<file path="config.mk">
export PLATFORM = ihp-sg13g2
export DESIGN_NAME = tuple_pkt_arbiter_flat
export DESIGN_NICKNAME = d
export VERILOG_FILES = /design/src/rtl/tuple_pkt_arbiter_pkg.sv /design/src/rtl/tuple_pkt_arbiter_if.sv /design/src/rtl/tuple_pkt_arbiter_tuple_slot.sv /design/src/rtl/tuple_pkt_arbiter.sv /design/src/flat_wrapper.sv
export SDC_FILE = /design/constraint.sdc
export NUM_CORES = 1
export LEC_CHECK = 0
export ABC_AREA = 1
export BUFFER_PORTS_ARGS = -buffer_cell sg13g2_buf_2
export CAP_MARGIN = 40
export CORE_AREA = 18 18 441 444
export CTS_CLUSTER_DIAMETER = 50
export DETAILED_ROUTE_END_ITERATION = 10
export DIE_AREA = 0 0 459 462
export GPL_TIMING_DRIVEN = 0
export PLACE_DENSITY = 0.42
export SYNTH_ARGS = -nofsm -noshare
export SYNTH_HDL_FRONTEND = slang
export SYNTH_SLANG_ARGS = --single-unit
</file>
<file path="constraint.sdc">
create_clock -name tarb_aclk -period 3.3 [get_ports tarb_aclk]
set_input_delay 0.165 -clock tarb_aclk [delete_from_list [all_inputs] [get_ports tarb_aclk]]
set_output_delay 0.165 -clock tarb_aclk [all_outputs]
set_load 0.01 [all_outputs]
</file>
<file path="src/rtl/tuple_pkt_arbiter_pkg.sv">
// Shared widths and FSM encoding for the two-port tuple packet arbiter.
package tarb_pkg;
  localparam int DATA_W  = 256;
  localparam int KEEP_W  = DATA_W / 8;
  localparam int TUPLE_W = 128;

  typedef enum logic [1:0] {
    ST_IDLE = 2'b00,
    ST_XFER = 2'b01
  } state_t;
endpackage

</file>
<file path="src/rtl/tuple_pkt_arbiter_if.sv">
// AXIS-style bundle: two packet/tuple sources in, one tuple-tagged stream out.
// Handshake: a beat moves on a rising edge where valid and ready are both high;
// valid never depends on ready, and a stalled beat holds its payload until taken.
interface tuple_pkt_arbiter_if;
  import tarb_pkg::*;

  logic               s0_avalid, s1_avalid;
  logic               s0_aready, s1_aready;
  logic [DATA_W-1:0]  s0_adata,  s1_adata;
  logic [KEEP_W-1:0]  s0_akeep,  s1_akeep;
  logic               s0_atlast, s1_atlast;
  logic               s0_tvalid, s1_tvalid;
  logic [TUPLE_W-1:0] s0_tdata,  s1_tdata;
  logic               m_bvalid,  m_bready;
  logic [DATA_W-1:0]  m_bdata;
  logic [KEEP_W-1:0]  m_bkeep;
  logic               m_btlast;
  logic [TUPLE_W-1:0] m_btuser;

  // master: the surrounding system (sources and sink); slave: the arbiter.
  modport master (
    output s0_avalid, s0_adata, s0_akeep, s0_atlast, s0_tvalid, s0_tdata,
    output s1_avalid, s1_adata, s1_akeep, s1_atlast, s1_tvalid, s1_tdata,
    output m_bready,
    input  s0_aready, s1_aready, m_bvalid, m_bdata, m_bkeep, m_btlast, m_btuser
  );
  modport slave (
    input  s0_avalid, s0_adata, s0_akeep, s0_atlast, s0_tvalid, s0_tdata,
    input  s1_avalid, s1_adata, s1_akeep, s1_atlast, s1_tvalid, s1_tdata,
    input  m_bready,
    output s0_aready, s1_aready, m_bvalid, m_bdata, m_bkeep, m_btlast, m_btuser
  );
endinterface

</file>
<file path="src/rtl/tuple_pkt_arbiter_tuple_slot.sv">
// One-deep tuple holder per source: captures a tuple, flags a pending packet,
// and records a sticky overflow when a tuple arrives while the slot is busy.
module tuple_slot
  import tarb_pkg::*;
(
  input  logic               clk,
  input  logic               rst_n,
  input  logic               tvalid,
  input  logic [TUPLE_W-1:0] tdata,
  input  logic               clr,
  output logic [TUPLE_W-1:0] tuple,
  output logic               pend,
  output logic               ovf
);
  always_ff @(posedge clk or negedge rst_n) begin
    if (!rst_n) begin
      tuple <= '0;
      pend  <= 1'b0;
      ovf   <= 1'b0;
    end else if (tvalid) begin
      // A slot being freed this cycle may take the new tuple without overflow.
      if (!pend || clr) begin
        tuple <= tdata;
        pend  <= 1'b1;
      end else begin
        ovf <= 1'b1;
      end
    end else if (clr) begin
      pend <= 1'b0;
    end
  end
endmodule

</file>
<file path="src/rtl/tuple_pkt_arbiter.sv">
// Round-robin whole-packet arbiter sharing one tuple-tagged output stream
// between two sources; a packet is only granted once its tuple is held.
module tuple_pkt_arbiter
  import tarb_pkg::*;
#(
  parameter int CNT_W = 32
) (
  input  logic                tarb_aclk,
  input  logic                tarb_arst,
  tuple_pkt_arbiter_if.slave  bus,
  output logic [CNT_W-1:0]    pkt_cnt0,
  output logic [CNT_W-1:0]    pkt_cnt1,
  output logic [1:0]          tup_ovf,
  output logic [1:0]          dbg_state
);
  localparam logic [CNT_W-1:0] CNT_ONE = CNT_W'(1);

  state_t             state;
  logic               grant;
  logic               last_grant;
  logic [1:0]         pend;
  logic [1:0]         req;
  logic [1:0]         clr;
  logic [TUPLE_W-1:0] tuple0, tuple1;
  logic               xfer;
  logic               eop;
  logic               sel_valid;
  logic [DATA_W-1:0]  sel_data;
  logic [KEEP_W-1:0]  sel_keep;
  logic               sel_last;
  logic [TUPLE_W-1:0] sel_tuple;

  tuple_slot u_slot0 (
    .clk(tarb_aclk), .rst_n(tarb_arst), .tvalid(bus.s0_tvalid), .tdata(bus.s0_tdata),
    .clr(clr[0]), .tuple(tuple0), .pend(pend[0]), .ovf(tup_ovf[0])
  );
  tuple_slot u_slot1 (
    .clk(tarb_aclk), .rst_n(tarb_arst), .tvalid(bus.s1_tvalid), .tdata(bus.s1_tdata),
    .clr(clr[1]), .tuple(tuple1), .pend(pend[1]), .ovf(tup_ovf[1])
  );

  assign req       = {bus.s1_avalid & pend[1], bus.s0_avalid & pend[0]};
  assign xfer      = (state == ST_XFER);
  assign dbg_state = state;

  // Output path is a pure mux of the granted source; everything is zero outside XFER.
  always_comb begin
    sel_valid     = 1'b0;
    sel_data      = '0;
    sel_keep      = '0;
    sel_last      = 1'b0;
    sel_tuple     = '0;
    bus.s0_aready = 1'b0;
    bus.s1_aready = 1'b0;
    if (xfer) begin
      if (grant) begin
        sel_valid     = bus.s1_avalid;
        sel_data      = bus.s1_adata;
        sel_keep      = bus.s1_akeep;
        sel_last      = bus.s1_atlast;
        sel_tuple     = tuple1;
        bus.s1_aready = bus.m_bready;
      end else begin
        sel_valid     = bus.s0_avalid;
        sel_data      = bus.s0_adata;
        sel_keep      = bus.s0_akeep;
        sel_last      = bus.s0_atlast;
        sel_tuple     = tuple0;
        bus.s0_aready = bus.m_bready;
      end
    end
  end

  assign bus.m_bvalid = sel_valid;
  assign bus.m_bdata  = sel_data;
  assign bus.m_bkeep  = sel_keep;
  assign bus.m_btlast = sel_last;
  assign bus.m_btuser = sel_tuple;

  assign eop = sel_valid & bus.m_bready & sel_last;
  assign clr = {eop & grant, eop & ~grant};

  always_ff @(posedge tarb_aclk or negedge tarb_arst) begin
    if (!tarb_arst) begin
      state      <= ST_IDLE;
      grant      <= 1'b0;
      last_grant <= 1'b1;
      pkt_cnt0   <= '0;
      pkt_cnt1   <= '0;
    end else begin
      case (state)
        ST_IDLE: begin
          if (|req) begin
            // On a tie the port that did not go last wins.
            grant <= (&req) ? ~last_grant : req[1];
            state <= ST_XFER;
          end
        end
        ST_XFER: begin
          if (eop) begin
            last_grant <= grant;
            if (grant) pkt_cnt1 <= pkt_cnt1 + CNT_ONE;
            else       pkt_cnt0 <= pkt_cnt0 + CNT_ONE;
            state <= ST_IDLE;
          end
        end
        default: state <= ST_IDLE;
      endcase
    end
  end
endmodule

</file>
<file path="src/flat_wrapper.sv">
// flat-port wrapper written by rule: the top's interface ports become plain ports
module tuple_pkt_arbiter_flat import tarb_pkg::*;
#(
  parameter int CNT_W = 32
)
  (tarb_aclk, tarb_arst, pkt_cnt0, pkt_cnt1, tup_ovf, dbg_state, bus_s0_avalid, bus_s0_adata, bus_s0_akeep, bus_s0_atlast, bus_s0_tvalid, bus_s0_tdata, bus_s1_avalid, bus_s1_adata, bus_s1_akeep, bus_s1_atlast, bus_s1_tvalid, bus_s1_tdata, bus_m_bready, bus_s0_aready, bus_s1_aready, bus_m_bvalid, bus_m_bdata, bus_m_bkeep, bus_m_btlast, bus_m_btuser);
  tuple_pkt_arbiter_if bus_i ();
  input  logic tarb_aclk;
  input  logic tarb_arst;
  output logic [CNT_W-1:0] pkt_cnt0;
  output logic [CNT_W-1:0] pkt_cnt1;
  output logic [1:0] tup_ovf;
  output logic [1:0] dbg_state;
  input wire logic [$bits(bus_i.s0_avalid)-1:0] bus_s0_avalid;
  input wire logic [$bits(bus_i.s0_adata)-1:0] bus_s0_adata;
  input wire logic [$bits(bus_i.s0_akeep)-1:0] bus_s0_akeep;
  input wire logic [$bits(bus_i.s0_atlast)-1:0] bus_s0_atlast;
  input wire logic [$bits(bus_i.s0_tvalid)-1:0] bus_s0_tvalid;
  input wire logic [$bits(bus_i.s0_tdata)-1:0] bus_s0_tdata;
  input wire logic [$bits(bus_i.s1_avalid)-1:0] bus_s1_avalid;
  input wire logic [$bits(bus_i.s1_adata)-1:0] bus_s1_adata;
  input wire logic [$bits(bus_i.s1_akeep)-1:0] bus_s1_akeep;
  input wire logic [$bits(bus_i.s1_atlast)-1:0] bus_s1_atlast;
  input wire logic [$bits(bus_i.s1_tvalid)-1:0] bus_s1_tvalid;
  input wire logic [$bits(bus_i.s1_tdata)-1:0] bus_s1_tdata;
  input wire logic [$bits(bus_i.m_bready)-1:0] bus_m_bready;
  output wire logic [$bits(bus_i.s0_aready)-1:0] bus_s0_aready;
  output wire logic [$bits(bus_i.s1_aready)-1:0] bus_s1_aready;
  output wire logic [$bits(bus_i.m_bvalid)-1:0] bus_m_bvalid;
  output wire logic [$bits(bus_i.m_bdata)-1:0] bus_m_bdata;
  output wire logic [$bits(bus_i.m_bkeep)-1:0] bus_m_bkeep;
  output wire logic [$bits(bus_i.m_btlast)-1:0] bus_m_btlast;
  output wire logic [$bits(bus_i.m_btuser)-1:0] bus_m_btuser;
  assign bus_i.s0_avalid = bus_s0_avalid;
  assign bus_i.s0_adata = bus_s0_adata;
  assign bus_i.s0_akeep = bus_s0_akeep;
  assign bus_i.s0_atlast = bus_s0_atlast;
  assign bus_i.s0_tvalid = bus_s0_tvalid;
  assign bus_i.s0_tdata = bus_s0_tdata;
  assign bus_i.s1_avalid = bus_s1_avalid;
  assign bus_i.s1_adata = bus_s1_adata;
  assign bus_i.s1_akeep = bus_s1_akeep;
  assign bus_i.s1_atlast = bus_s1_atlast;
  assign bus_i.s1_tvalid = bus_s1_tvalid;
  assign bus_i.s1_tdata = bus_s1_tdata;
  assign bus_i.m_bready = bus_m_bready;
  assign bus_s0_aready = bus_i.s0_aready;
  assign bus_s1_aready = bus_i.s1_aready;
  assign bus_m_bvalid = bus_i.m_bvalid;
  assign bus_m_bdata = bus_i.m_bdata;
  assign bus_m_bkeep = bus_i.m_bkeep;
  assign bus_m_btlast = bus_i.m_btlast;
  assign bus_m_btuser = bus_i.m_btuser;
  tuple_pkt_arbiter #(.CNT_W(CNT_W)) u_core (.tarb_aclk(tarb_aclk), .tarb_arst(tarb_arst), .bus(bus_i), .pkt_cnt0(pkt_cnt0), .pkt_cnt1(pkt_cnt1), .tup_ovf(tup_ovf), .dbg_state(dbg_state));
endmodule
</file>
==> flow_summary.toml, run 1 <==
[cells_and_area]
fin_nets = 5039
drive_gt1_share_pct = 34.7
area.growth.synth_to_final_pct = 66.7
mostFrequentLayoutCells = "buf_2, inv_1, nand2_1"
final_common_cell = "buf_2"

[route]
drt_wl_total_um = 207000
dr.pass1.iters = 5
post_drt_wl_per_cell_um = 48.9
ant_nets = 0
via_count = 23464
drc = 0
via_per_inst = 5.53
drtIter0Drc = 1636

[yosys]
yosysUniqueCellTypes = 27
synth_area_sq_mm = 0.0329
synth_warnings = 1
synth.top_cell.area_share_pct = 48.7
synth_top_area_cell = "dfrbpq_1"
syn_area_per_cell_sq_um = 14.1
syn_inst = 2341
synth_nets = 3182
seq_area_frac_synth_pct = 48.7
yosys-top-cells-area = "dfrbpq_1, o21ai_1, nand2_1"
synth-seq-cells = 327

[timing]
slew_headroom_pct = 83.0
rsz0062_at_grt = "no"
hold-worst-slack_ns = 0.202
layout_min_cycle_time_ns = 2.74
finalClockSkew_ns = 0.0221
finalSetupViolations = 0
tightest_slew_ns = 0.427
slew_violations = 0
final-hold-violation-count = 0
setup_tns_ns = 0
max_freq_ghz = 0.365
fin_crit_sh_pct = 83.0
drv_fanout = 2

[pwr]
leakagePower_nw = 8090
power_density_mw_per_mm2 = 420
ir_drop_mv = 12.1
power.total_mw = 23.0

[setup_path]
arrival_ns = 2.58
crit_path_start = "u_core.grant"
r2r-end = "u_core.pkt_cnt1[31]"
r2r_slack_ns = 0.56
rr_startpoint = "u_core.grant"
path_max_fanout = 9
reg2reg_depth = 20
worstSetupEndpointType = "output pin"
crit_required_ns = 3.13
critical_path_class = "reg -> out"
worst_setup_path_start_kind = "flop"

[grt]
grt_start_max_net_pins = 17
globalRouteOverflowTotal = 0
grt_use_total_pct = 12.0
grt_pass1_wl_um = 262000
use_metal2_pct = 28.0
antenna_found_initial = 41
use_metal3_pct = 19.7
grt_pass1_vias = 24169
grt-busiest-layer = "Metal2"
grt_use_metal4_pct = 1.35

[clock_tree]
clock-sinks = 327
clkTransAtPathRegs_ns = 0.02
clock_latency_ns = 0.34
cts_tree = "done"
cts_setup_buffers = 0
clock-root-buffer = "buf_16"
clockBufferDepth = 3
cts_buffers = 81
htreeDepth = 4

[die]
rows = 112
die_area_sq_mm = 0.212
tap_cells = 0
ioPinCount = 1329
coreArea_sq_mm = 0.179
die_width_um = 459
initial_core_util_pct = 18.4
die_h_um = 462

[outcome]
violations = "fanout limit"
status = "finished, violations left"

[worst_hold_path]
hold_start = "bus_m_bready"
min_path_cells = 4
hp-class = "in -> reg"
min_to = "u_core.pkt_cnt1[0]"

[job]
cap_viol_max_count = 0

[placed_design]
dp_hpwl_um = 185000
portBuffers = 1327
place_congestion = 0.641
kinds of logic after synthesis:
kind of cell              after synthesis  synth area share, %
and+or+nand+nor                       664                 15.4
buffers and inverters                 611                 11.3
DFF                                   327                 48.7
xor gates and xnor gates               44                 1.94
muxes                                 128                 7.06
other                                   1               0.0221
AOI/OAI and AO/OA                     566                 15.6
sequential cells by signal, indices dropped and copies added (netlist names):
signal                count
u_core.u_slot0.tuple    128
u_core.u_slot1.tuple    128
u_core.pkt_cnt0          32
u_core.pkt_cnt1          32
u_core.dbg_state          1
u_core.grant              1
u_core.last_grant         1
u_core.u_slot0.ovf        1
u_core.u_slot0.pend       1
u_core.u_slot1.ovf        1
u_core.u_slot1.pend       1
per-stage QoR:
stage,instance area (sq um),util (%),setup WS (ns),cells
4_1_cts,54500,30.5,0.122,4220
6_report,54800,30.7,0.560,4241
5_1_grt,54800,30.7,0.0332,4240
3_5_place_dp,46300,25.9,0.219,3855
2_1_floorplan,32900,-,1.12,2341
3_3_place_gp,44900,25.1,-1.78,3668
Yosys cell counts:
cell,count
nor2b_1,26
tielo,1
inv_4,1
nand2_1,452
inv_1,450
nor2b_2,1
dfrbpq_1,327
xor2_1,17
nor2_1,137
xnor2_1,27
nor2_2,2
nand4_1,12
nand3_1,13
mux2_1,128
a21oi_1,135
a21o_1,2
buf_1,148
buf_8,4
a22oi_1,1
buf_2,7
nand2_2,1
nand2b_1,2
nor3_2,9
o21ai_1,428
buf_4,1
nor4_1,2
nor3_1,7
worst max-delay path, stage by stage, from the launching register on:
cell	delay [ns]
dfrbpq_1	0.18
buf_8	0.08
buf_1	0.17
nor2_2	0.14
buf_1	0.14
buf_2	0.21
buf_1	0.18
buf_1	0.25
buf_1	0.18
buf_1	0.36
nand2_1	0.11
o21ai_1	0.08
buf_2	0.15
layer usage:
metal,wire length (um),share of wire [%]
Metal5,670,0.32
Metal2,101000,49
Metal4,11700,5.6
Metal3,93700,45
cell type report:
type / instances / area [sq um]
antenna: 2 / 10.9
fill: 12386 / 124000
inverter: 451 / 2460
timing repair buffer: 1774 / 17700
clock buffer: 92 / 4040
buffer: 160 / 1250
clock inverter: 32 / 221
sequential: 327 / 16000
tie: 1 / 7.26
multi-input combinational: 1402 / 13200
worst max-delay path by stage:
stage / endpoint / slack (ns) / cells after the start
after detailed placement: bus_m_btuser[44] / 0.22 / 12
after global placement: u_core.u_slot1.tuple[117] / -1.78 / 1
after CTS: bus_m_btuser[121] / 0.12 / 11
final: bus_m_bkeep[12] / 0.56 / 12
after global routing: bus_m_btuser[44] / 0.03 / 12
after floorplan: u_core.pkt_cnt0[29] / 1.12 / 22
power breakdown:
| part | internal (mW) | switching, mW | total, mW |
|---|---|---|---|
| registers | 7.35 | 0.366 | 7.72 |
| logic | 3.52 | 6.17 | 9.69 |
| clock network | 3.95 | 1.65 | 5.62 |
repair_timing:
action	in CTS	in global routing
gates cloned	0	0
setup endpoints to repair	22	14
hold buffers	241	19
resized for setup	2	3
endpoints found under the hold margin	243	19
Power figures use the tool's default switching activity.
==> inputs of run 2 (changes only) <==
Settings changed: CORE_AREA 18 18 441 444 to 18 18 435 438, DIE_AREA 0 0 459 462 to 0 0 453 456, PLACE_DENSITY 0.42 to 0.44.
Clock period 3.3 ns to 2.5 ns, I/O delays scaled along.
==> run 2 against run 1 <==
  * The run still ends with fanout limit unresolved
  * Cell area up 0.84%
  * Clock-buffer cell count up 2
  * Sequential cell count unchanged
  * Critical path type is now reg -> reg
==> flow_summary.toml, run 2 (synthesized netlist as in run 1, its figures left out) <==
[outcome]
status = "finished, violations left"
violations = "fanout limit"

[timing]
fin_crit_sh_pct = 91.9
layout_min_cycle_time_ns = 2.30
slew_headroom_pct = 84.3
rsz0062_at_grt = "yes"
finalSetupViolations = 0
finalClockSkew_ns = 0.0406
final-hold-violation-count = 0
drv_fanout = 2
slew_violations = 0
tightest_slew_ns = 0.394
max_freq_ghz = 0.435

[job]
cap_viol_max_count = 0

[setup_path]
worstSetupEndpointType = "flop"
crit_path_start = "u_core.dbg_state[0]"
arrival_ns = 2.53
path_max_fanout = 7
critical_path_class = "reg -> reg"
crit_required_ns = 2.74
rr_startpoint = "u_core.dbg_state[0]"
slowest_stage = "dfrbpq_2"
worst_setup_path_start_kind = "flop"
crit_buf_inv = 7
path_cells = "buf_8 > buf_2 > nand3_1 > nand2_2 > nand2_2 > nor3_2 > buf_8 > nand4_1 > buf_2 > nor3_2 > nand4_1 > buf_2 > nor3_2 > buf_8 > nand4_1 > buf_4 > nor3_2 > nand4_1 > nor3_1 > nor2_1"
crit_family = "simple AND/OR/NAND/NOR gates"
critPathMaxStageDelay_ns = 0.19

[pwr]
ir_drop_mv = 11.9
power.total_mw = 30.7
leakagePower_nw = 7740
power_density_mw_per_mm2 = 556

[placed_design]
dp.cells = 3856
portBuffers = 1327
place_congestion = 0.645
dp_hpwl_um = 187000

[route]
dr.pass1.iters = 5
via_count = 23612
drc = 0
post_drt_wl_per_cell_um = 49.1
via_per_inst = 5.54
drt_wl_total_um = 209000
drtIter0Drc = 1713
ant_nets = 0

[clock_tree]
cts_buffers = 77
cts_tree = "done"
clockBufferDepth = 3
clock-root-buffer = "buf_16"
clkTransAtPathRegs_ns = 0.02
htreeDepth = 4
clock_latency_ns = 0.35
clock-sinks = 327

[die]
coreArea_sq_mm = 0.173
tap_cells = 0
initial_core_util_pct = 19.0
die_h_um = 456
die_area_sq_mm = 0.207
die_width_um = 453
rows = 110
ioPinCount = 1329

[grt]
grt_pass1_vias = 24174
antenna_found_initial = 41
grt_pass1_wl_um = 263000
grt_use_metal4_pct = 1.13
use_metal3_pct = 20.2
grt-busiest-layer = "Metal2"
grt_start_max_net_pins = 17
use_metal2_pct = 29.4
globalRouteOverflowTotal = 0
grt_use_total_pct = 12.5

[cells_and_area]
fin_nets = 5058
fin_cells = 4263
drive_gt1_share_pct = 35.9
reg.largest.list = "u_core.u_slot0.tuple (128), u_core.u_slot1.tuple (128)"
final_common_cell = "buf_2"
area.growth.synth_to_final_pct = 68.1
mostFrequentLayoutCells = "buf_2, inv_1, nand2_1"

[worst_hold_path]
hold_start = "bus_s1_atlast"
hp-class = "in -> reg"
-- run 2: cell count changes in the layout (fill, tap and decap cells not counted), sizes merged --
cell         change
buf             +23
inv              -4
dlygate4sd3      +2
antennanp        +1
-- run 2: final timing paths --
path,endpoint,slack (ns),cells after the start
worst max register to register,u_core.pkt_cnt0[29],0.20,20
worst min register to register,u_core.u_slot1.ovf,0.28,2
max in group asynchronous,u_core.pkt_cnt1[12],1.02,7
min in group asynchronous,u_core.u_slot1.tuple[118],0.49,3
worst min-delay path,u_core.last_grant,0.20,6
worst max-delay path,u_core.pkt_cnt0[29],0.20,20
-- run 2: area by class of cell --
type                    count  area [sq um]
flip-flops and latches    327         16000
clock buffers              94          4050
diodes                      3          16.3
tie cells                   1          7.26
multi-input cells        1402         13200
repair buffers           1799         18000
plain buffers             158          1270
clock inverters            28           203
fillers                 11856        118000
inverters                 451          2460
-- run 2: metal layers --
layer | up-vias | wire (um)
Metal1 | 11383 | -
Metal2 | 11294 | 103000
Metal3 | 855 | 94100
Metal4 | 80 | 11400
Metal5 | - | 715
-- run 2: worst register-to-register path, stage delays in order (launching register included) --
cell	delay, ns
dfrbpq_2	0.19
buf_8	0.08
buf_2	0.08
nand3_1	0.09
nand2_2	0.07
nand2_2	0.07
nor3_2	0.10
buf_8	0.11
nand4_1	0.08
buf_2	0.11
nor3_2	0.11
nand4_1	0.10
buf_2	0.11
nor3_2	0.09
buf_8	0.11
nand4_1	0.09
buf_4	0.12
nor3_2	0.12
nand4_1	0.18
nor3_1	0.13
nor2_1	0.05
-- run 2: timing repair --
| action | CTS | global route |
|---|---|---|
| hold buffers | 261 | 1 |
| setup buffers | 10 | 12 |
| endpoints found under the setup margin | 446 | 319 |
| resized for setup | 43 | 44 |
| endpoints found under the hold margin | 262 | 8 |
| pin swaps | 10 | 18 |
-- run 2: metrics by stage --
stage                     hold WS [ns]  instance area (sq um)  setup TNS (ns)  setup WS [ns]  utilization, %
after floorplan                  0.222                  32900               0          0.316               -
after global placement           0.275                  44900         -710.60          -2.49            25.9
after detailed placement         0.273                  46300          -29.56         -0.354            26.7
after CTS                      0.00426                  55000               0       0.000692            31.7
after global routing           0.00483                  55300         -0.0269        -0.0269            31.9
final                            0.198                  55300               0          0.204            31.9
-- run 2: power by group --
| part | internal, mW | switching, mW |
|---|---|---|
| logic | 4.87 | 8.25 |
| registers | 9.71 | 0.505 |
| clock network | 5.22 | 2.18 |
| total | 19.8 | 10.9 |
==> inputs of run 3 (changes only) <==
Settings changed: ABC_AREA 1 to default, CORE_AREA 18 18 435 438 to 18 18 436 439, DIE_AREA 0 0 453 456 to 0 0 454 457, PLACE_DENSITY 0.44 to 0.46, SLEW_MARGIN from default to 5.
==> run 3 against run 2 <==
  * The run still ends with fanout limit unresolved
  * Non-clock buffer count down 37
  * Sequential cell count unchanged
  * Total power up 0.92%
  * Hold slack worse by 0.13 ns
  * Final cell count down 14%
  * Clock-buffer cell count unchanged
  * Critical path depth down 11
  * Largest power group unchanged
  * Highest routed layer unchanged
==> flow_summary.toml, run 3 <==
[outcome]
status = "finished, violations left"
violations = "fanout limit"

[timing]
drv_fanout = 1
finalSetupViolations = 0
tightest_slew_ns = 0.391
slew_headroom_pct = 84.4
setup_tns_ns = 0
final-hold-violation-count = 0
layout_min_cycle_time_ns = 2.29
setup_ws_ns = 0.212
finalClockSkew_ns = 0.0160
fin_crit_sh_pct = 91.5
slew_violations = 0
max_freq_ghz = 0.437
rsz0062_at_grt = "no"

[die]
die_h_um = 457
die_width_um = 454
coreArea_sq_mm = 0.175
initial_core_util_pct = 20.5
ioPinCount = 1329
die_area_sq_mm = 0.207
rows = 111
tap_cells = 0

[setup_path]
slowest_stage = "mux2_1"
reg2reg_depth = 14
path_cells = "buf_8 > buf_1 > buf_4 > buf_2 > buf_2 > buf_4 > mux2_1 > and2_1 > buf_2"
arrival_ns = 2.16
crit_required_ns = 2.38
critical_path_class = "reg -> out"
worstSetupEndpointType = "output pin"
cp.depth = 9
crit_buf_inv = 7
worst_setup_path_start_kind = "flop"
crit_family = "buffers and inverters"
path_max_fanout = 8
rr_startpoint = "u_core.dbg_state[0]"
critPathMaxStageDelay_ns = 0.30
crit_path_frequent_cell = "buf_2"
crit_path_start = "u_core.grant"

[grt]
antenna_found_initial = 40
grt_pass1_vias = 22557
grt_use_total_pct = 11.5
grt_start_max_net_pins = 17
globalRouteOverflowTotal = 0
grt_pass1_wl_um = 246000

[route]
post_drt_wl_per_cell_um = 52.1
routedLengthmetal2_um = 94500
via_per_inst = 5.73
drc = 0
dr_wl_metal3_um = 88700
highest_layer = "Metal5"
drt_wl_total_um = 192000
dr_wl_metal4_um = 8200
via_count = 21089
ant_nets = 0
drtIter0Drc = 1347
dr.pass1.iters = 5

[placed_design]
dp_hpwl_um = 170000
portBuffers = 1325
dp.cells = 3297
pre_cts_slack_ns = -0.249
place_congestion = 0.664

[pwr]
power_density_mw_per_mm2 = 537
leakagePower_nw = 7810
ir_drop_mv = 15.3
power.total_mw = 31.0

[yosys]
yosys-top-cells-area = "dfrbpq_1, mux2_1, and2_1"
synth_area_sq_mm = 0.0358
synthFlopType = "dfrbpq_1"
synth_top_area_cell = "dfrbpq_1"
seq_area_frac_synth_pct = 44.7
synthTopCellsByCount = "mux2_1, and2_1, dfrbpq_1, buf_1, xnor2_1"
synth-simple-area-share_pct = 14.2
synth_most_common_cell = "mux2_1"
syn_inst = 1796
synth.area.mux_share_pct = 34.1
synth-seq-cells = 327
synth_compound_area_share_pct = 0.208
synth_nets = 2637
synth.top_cell.area_share_pct = 44.7
synth_warnings = 1
synth_xor_area_share_pct = 2.59
syn_area_per_cell_sq_um = 20.0
synth_comb_area_leader = "multiplexers"
yosysUniqueCellTypes = 31

[worst_hold_path]
min_path_cells = 3
hold_start = "bus_s1_avalid"
hp-class = "in -> reg"

[clock_tree]
htreeDepth = 4
clockBufferDepth = 3
cts_setup_buffers = 0
clock-sinks = 327
cts_tree = "done"
clock-root-buffer = "buf_16"
cts_buffers = 80
clkTransAtPathRegs_ns = 0.02
clock_latency_ns = 0.34

[cells_and_area]
fin_nets = 4478
reg.largest.list = "u_core.u_slot0.tuple (128), u_core.u_slot1.tuple (128)"
mostFrequentLayoutCells = "buf_2, mux2_1, and2_1"
final_util_pct = 33.0
fillers = 11542
fin_cells = 3683
area.growth.synth_to_final_pct = 61.1
drive_gt1_share_pct = 40.8
final_common_cell = "buf_2"

[job]
cap_viol_max_count = 0
run 3: cell types whose count changed after synthesis, sizes merged, moves of 8 or more:
cell	before	now
mux2	128	674
inv	451	9
and2	0	428
o21ai	428	2
nand2	453	29
a21oi	135	2
nor2	139	14
nor2b	27	1
xnor2	27	39
and3	0	8
xor2	17	25
run 3: cell families after synthesis:
group | count (synthesis)
buffers and inverters | 170
AO/OA/AOI/OAI | 7
other | 1
XOR/XNOR | 64
multiplexers | 674
AND/OR/NAND/NOR | 553
flip-flops | 327
run 3: area by class of cell:
type / count / area (sq um) / area share (%)
diodes: 3 / 16.3 / 0.0283
flip-flops and latches: 327 / 16000 / 27.7
clock buffers: 94 / 4090 / 7.08
multi-input cells: 1298 / 18300 / 31.7
inverters: 9 / 49.0 / 0.0848
repair buffers: 1759 / 17500 / 30.4
clock inverters: 31 / 236 / 0.408
plain buffers: 161 / 1450 / 2.51
tie cells: 1 / 7.26 / 0.0126
run 3: power by group:
group          internal (mW)  switching [mW]  total (mW)
Combinational           6.88            5.94        12.8
Sequential              9.95           0.740        10.7
Clock                   5.29            2.21        7.50
Total                   22.1            8.89        31.0
run 3: per-layer routing:
| layer | global-route usage (%) | vias up |
|---|---|---|
| Metal3 | 19.3 | 570 |
| Metal5 | 0.0146 | - |
| Metal2 | 26.5 | 10287 |
| Metal4 | 1.09 | 80 |
| Metal1 | - | 10152 |
run 3: per-stage QoR:
step | hold slack (ns) | cell area, sq um
after floorplan | 0.222 | 35800
after global placement | 0.266 | 47900
after detailed placement | 0.268 | 49100
after CTS | 0.0241 | 57700
after global routing | 0.0251 | 57700
final | 0.0681 | 57700
run 3: worst paths after layout:
path | end | slack (ns)
min | u_core.dbg_state[0] | 0.07
max | bus_m_bdata[169] | 0.21
min reg2reg | u_core.pkt_cnt1[31] | 0.27
max reg2reg | u_core.u_slot1.tuple[53] | 0.27
min in group asynchronous | u_core.u_slot1.tuple[33] | 0.56
max in group asynchronous | u_core.pkt_cnt1[16] | 0.90
run 3: what timing repair did:
action | in CTS | in global routing
hold buffers | 258 | 0
resized for setup | 14 | 6
endpoints found under the hold margin | 260 | 0
setup endpoints to repair | 220 | 84
run 3: worst register-to-register path: cells and delay by family (launching register included):
family	cells	stage delay [ns]
flops	1	0.18
simple gates	4	0.40
buf+inv	9	1.31
mux	1	0.22
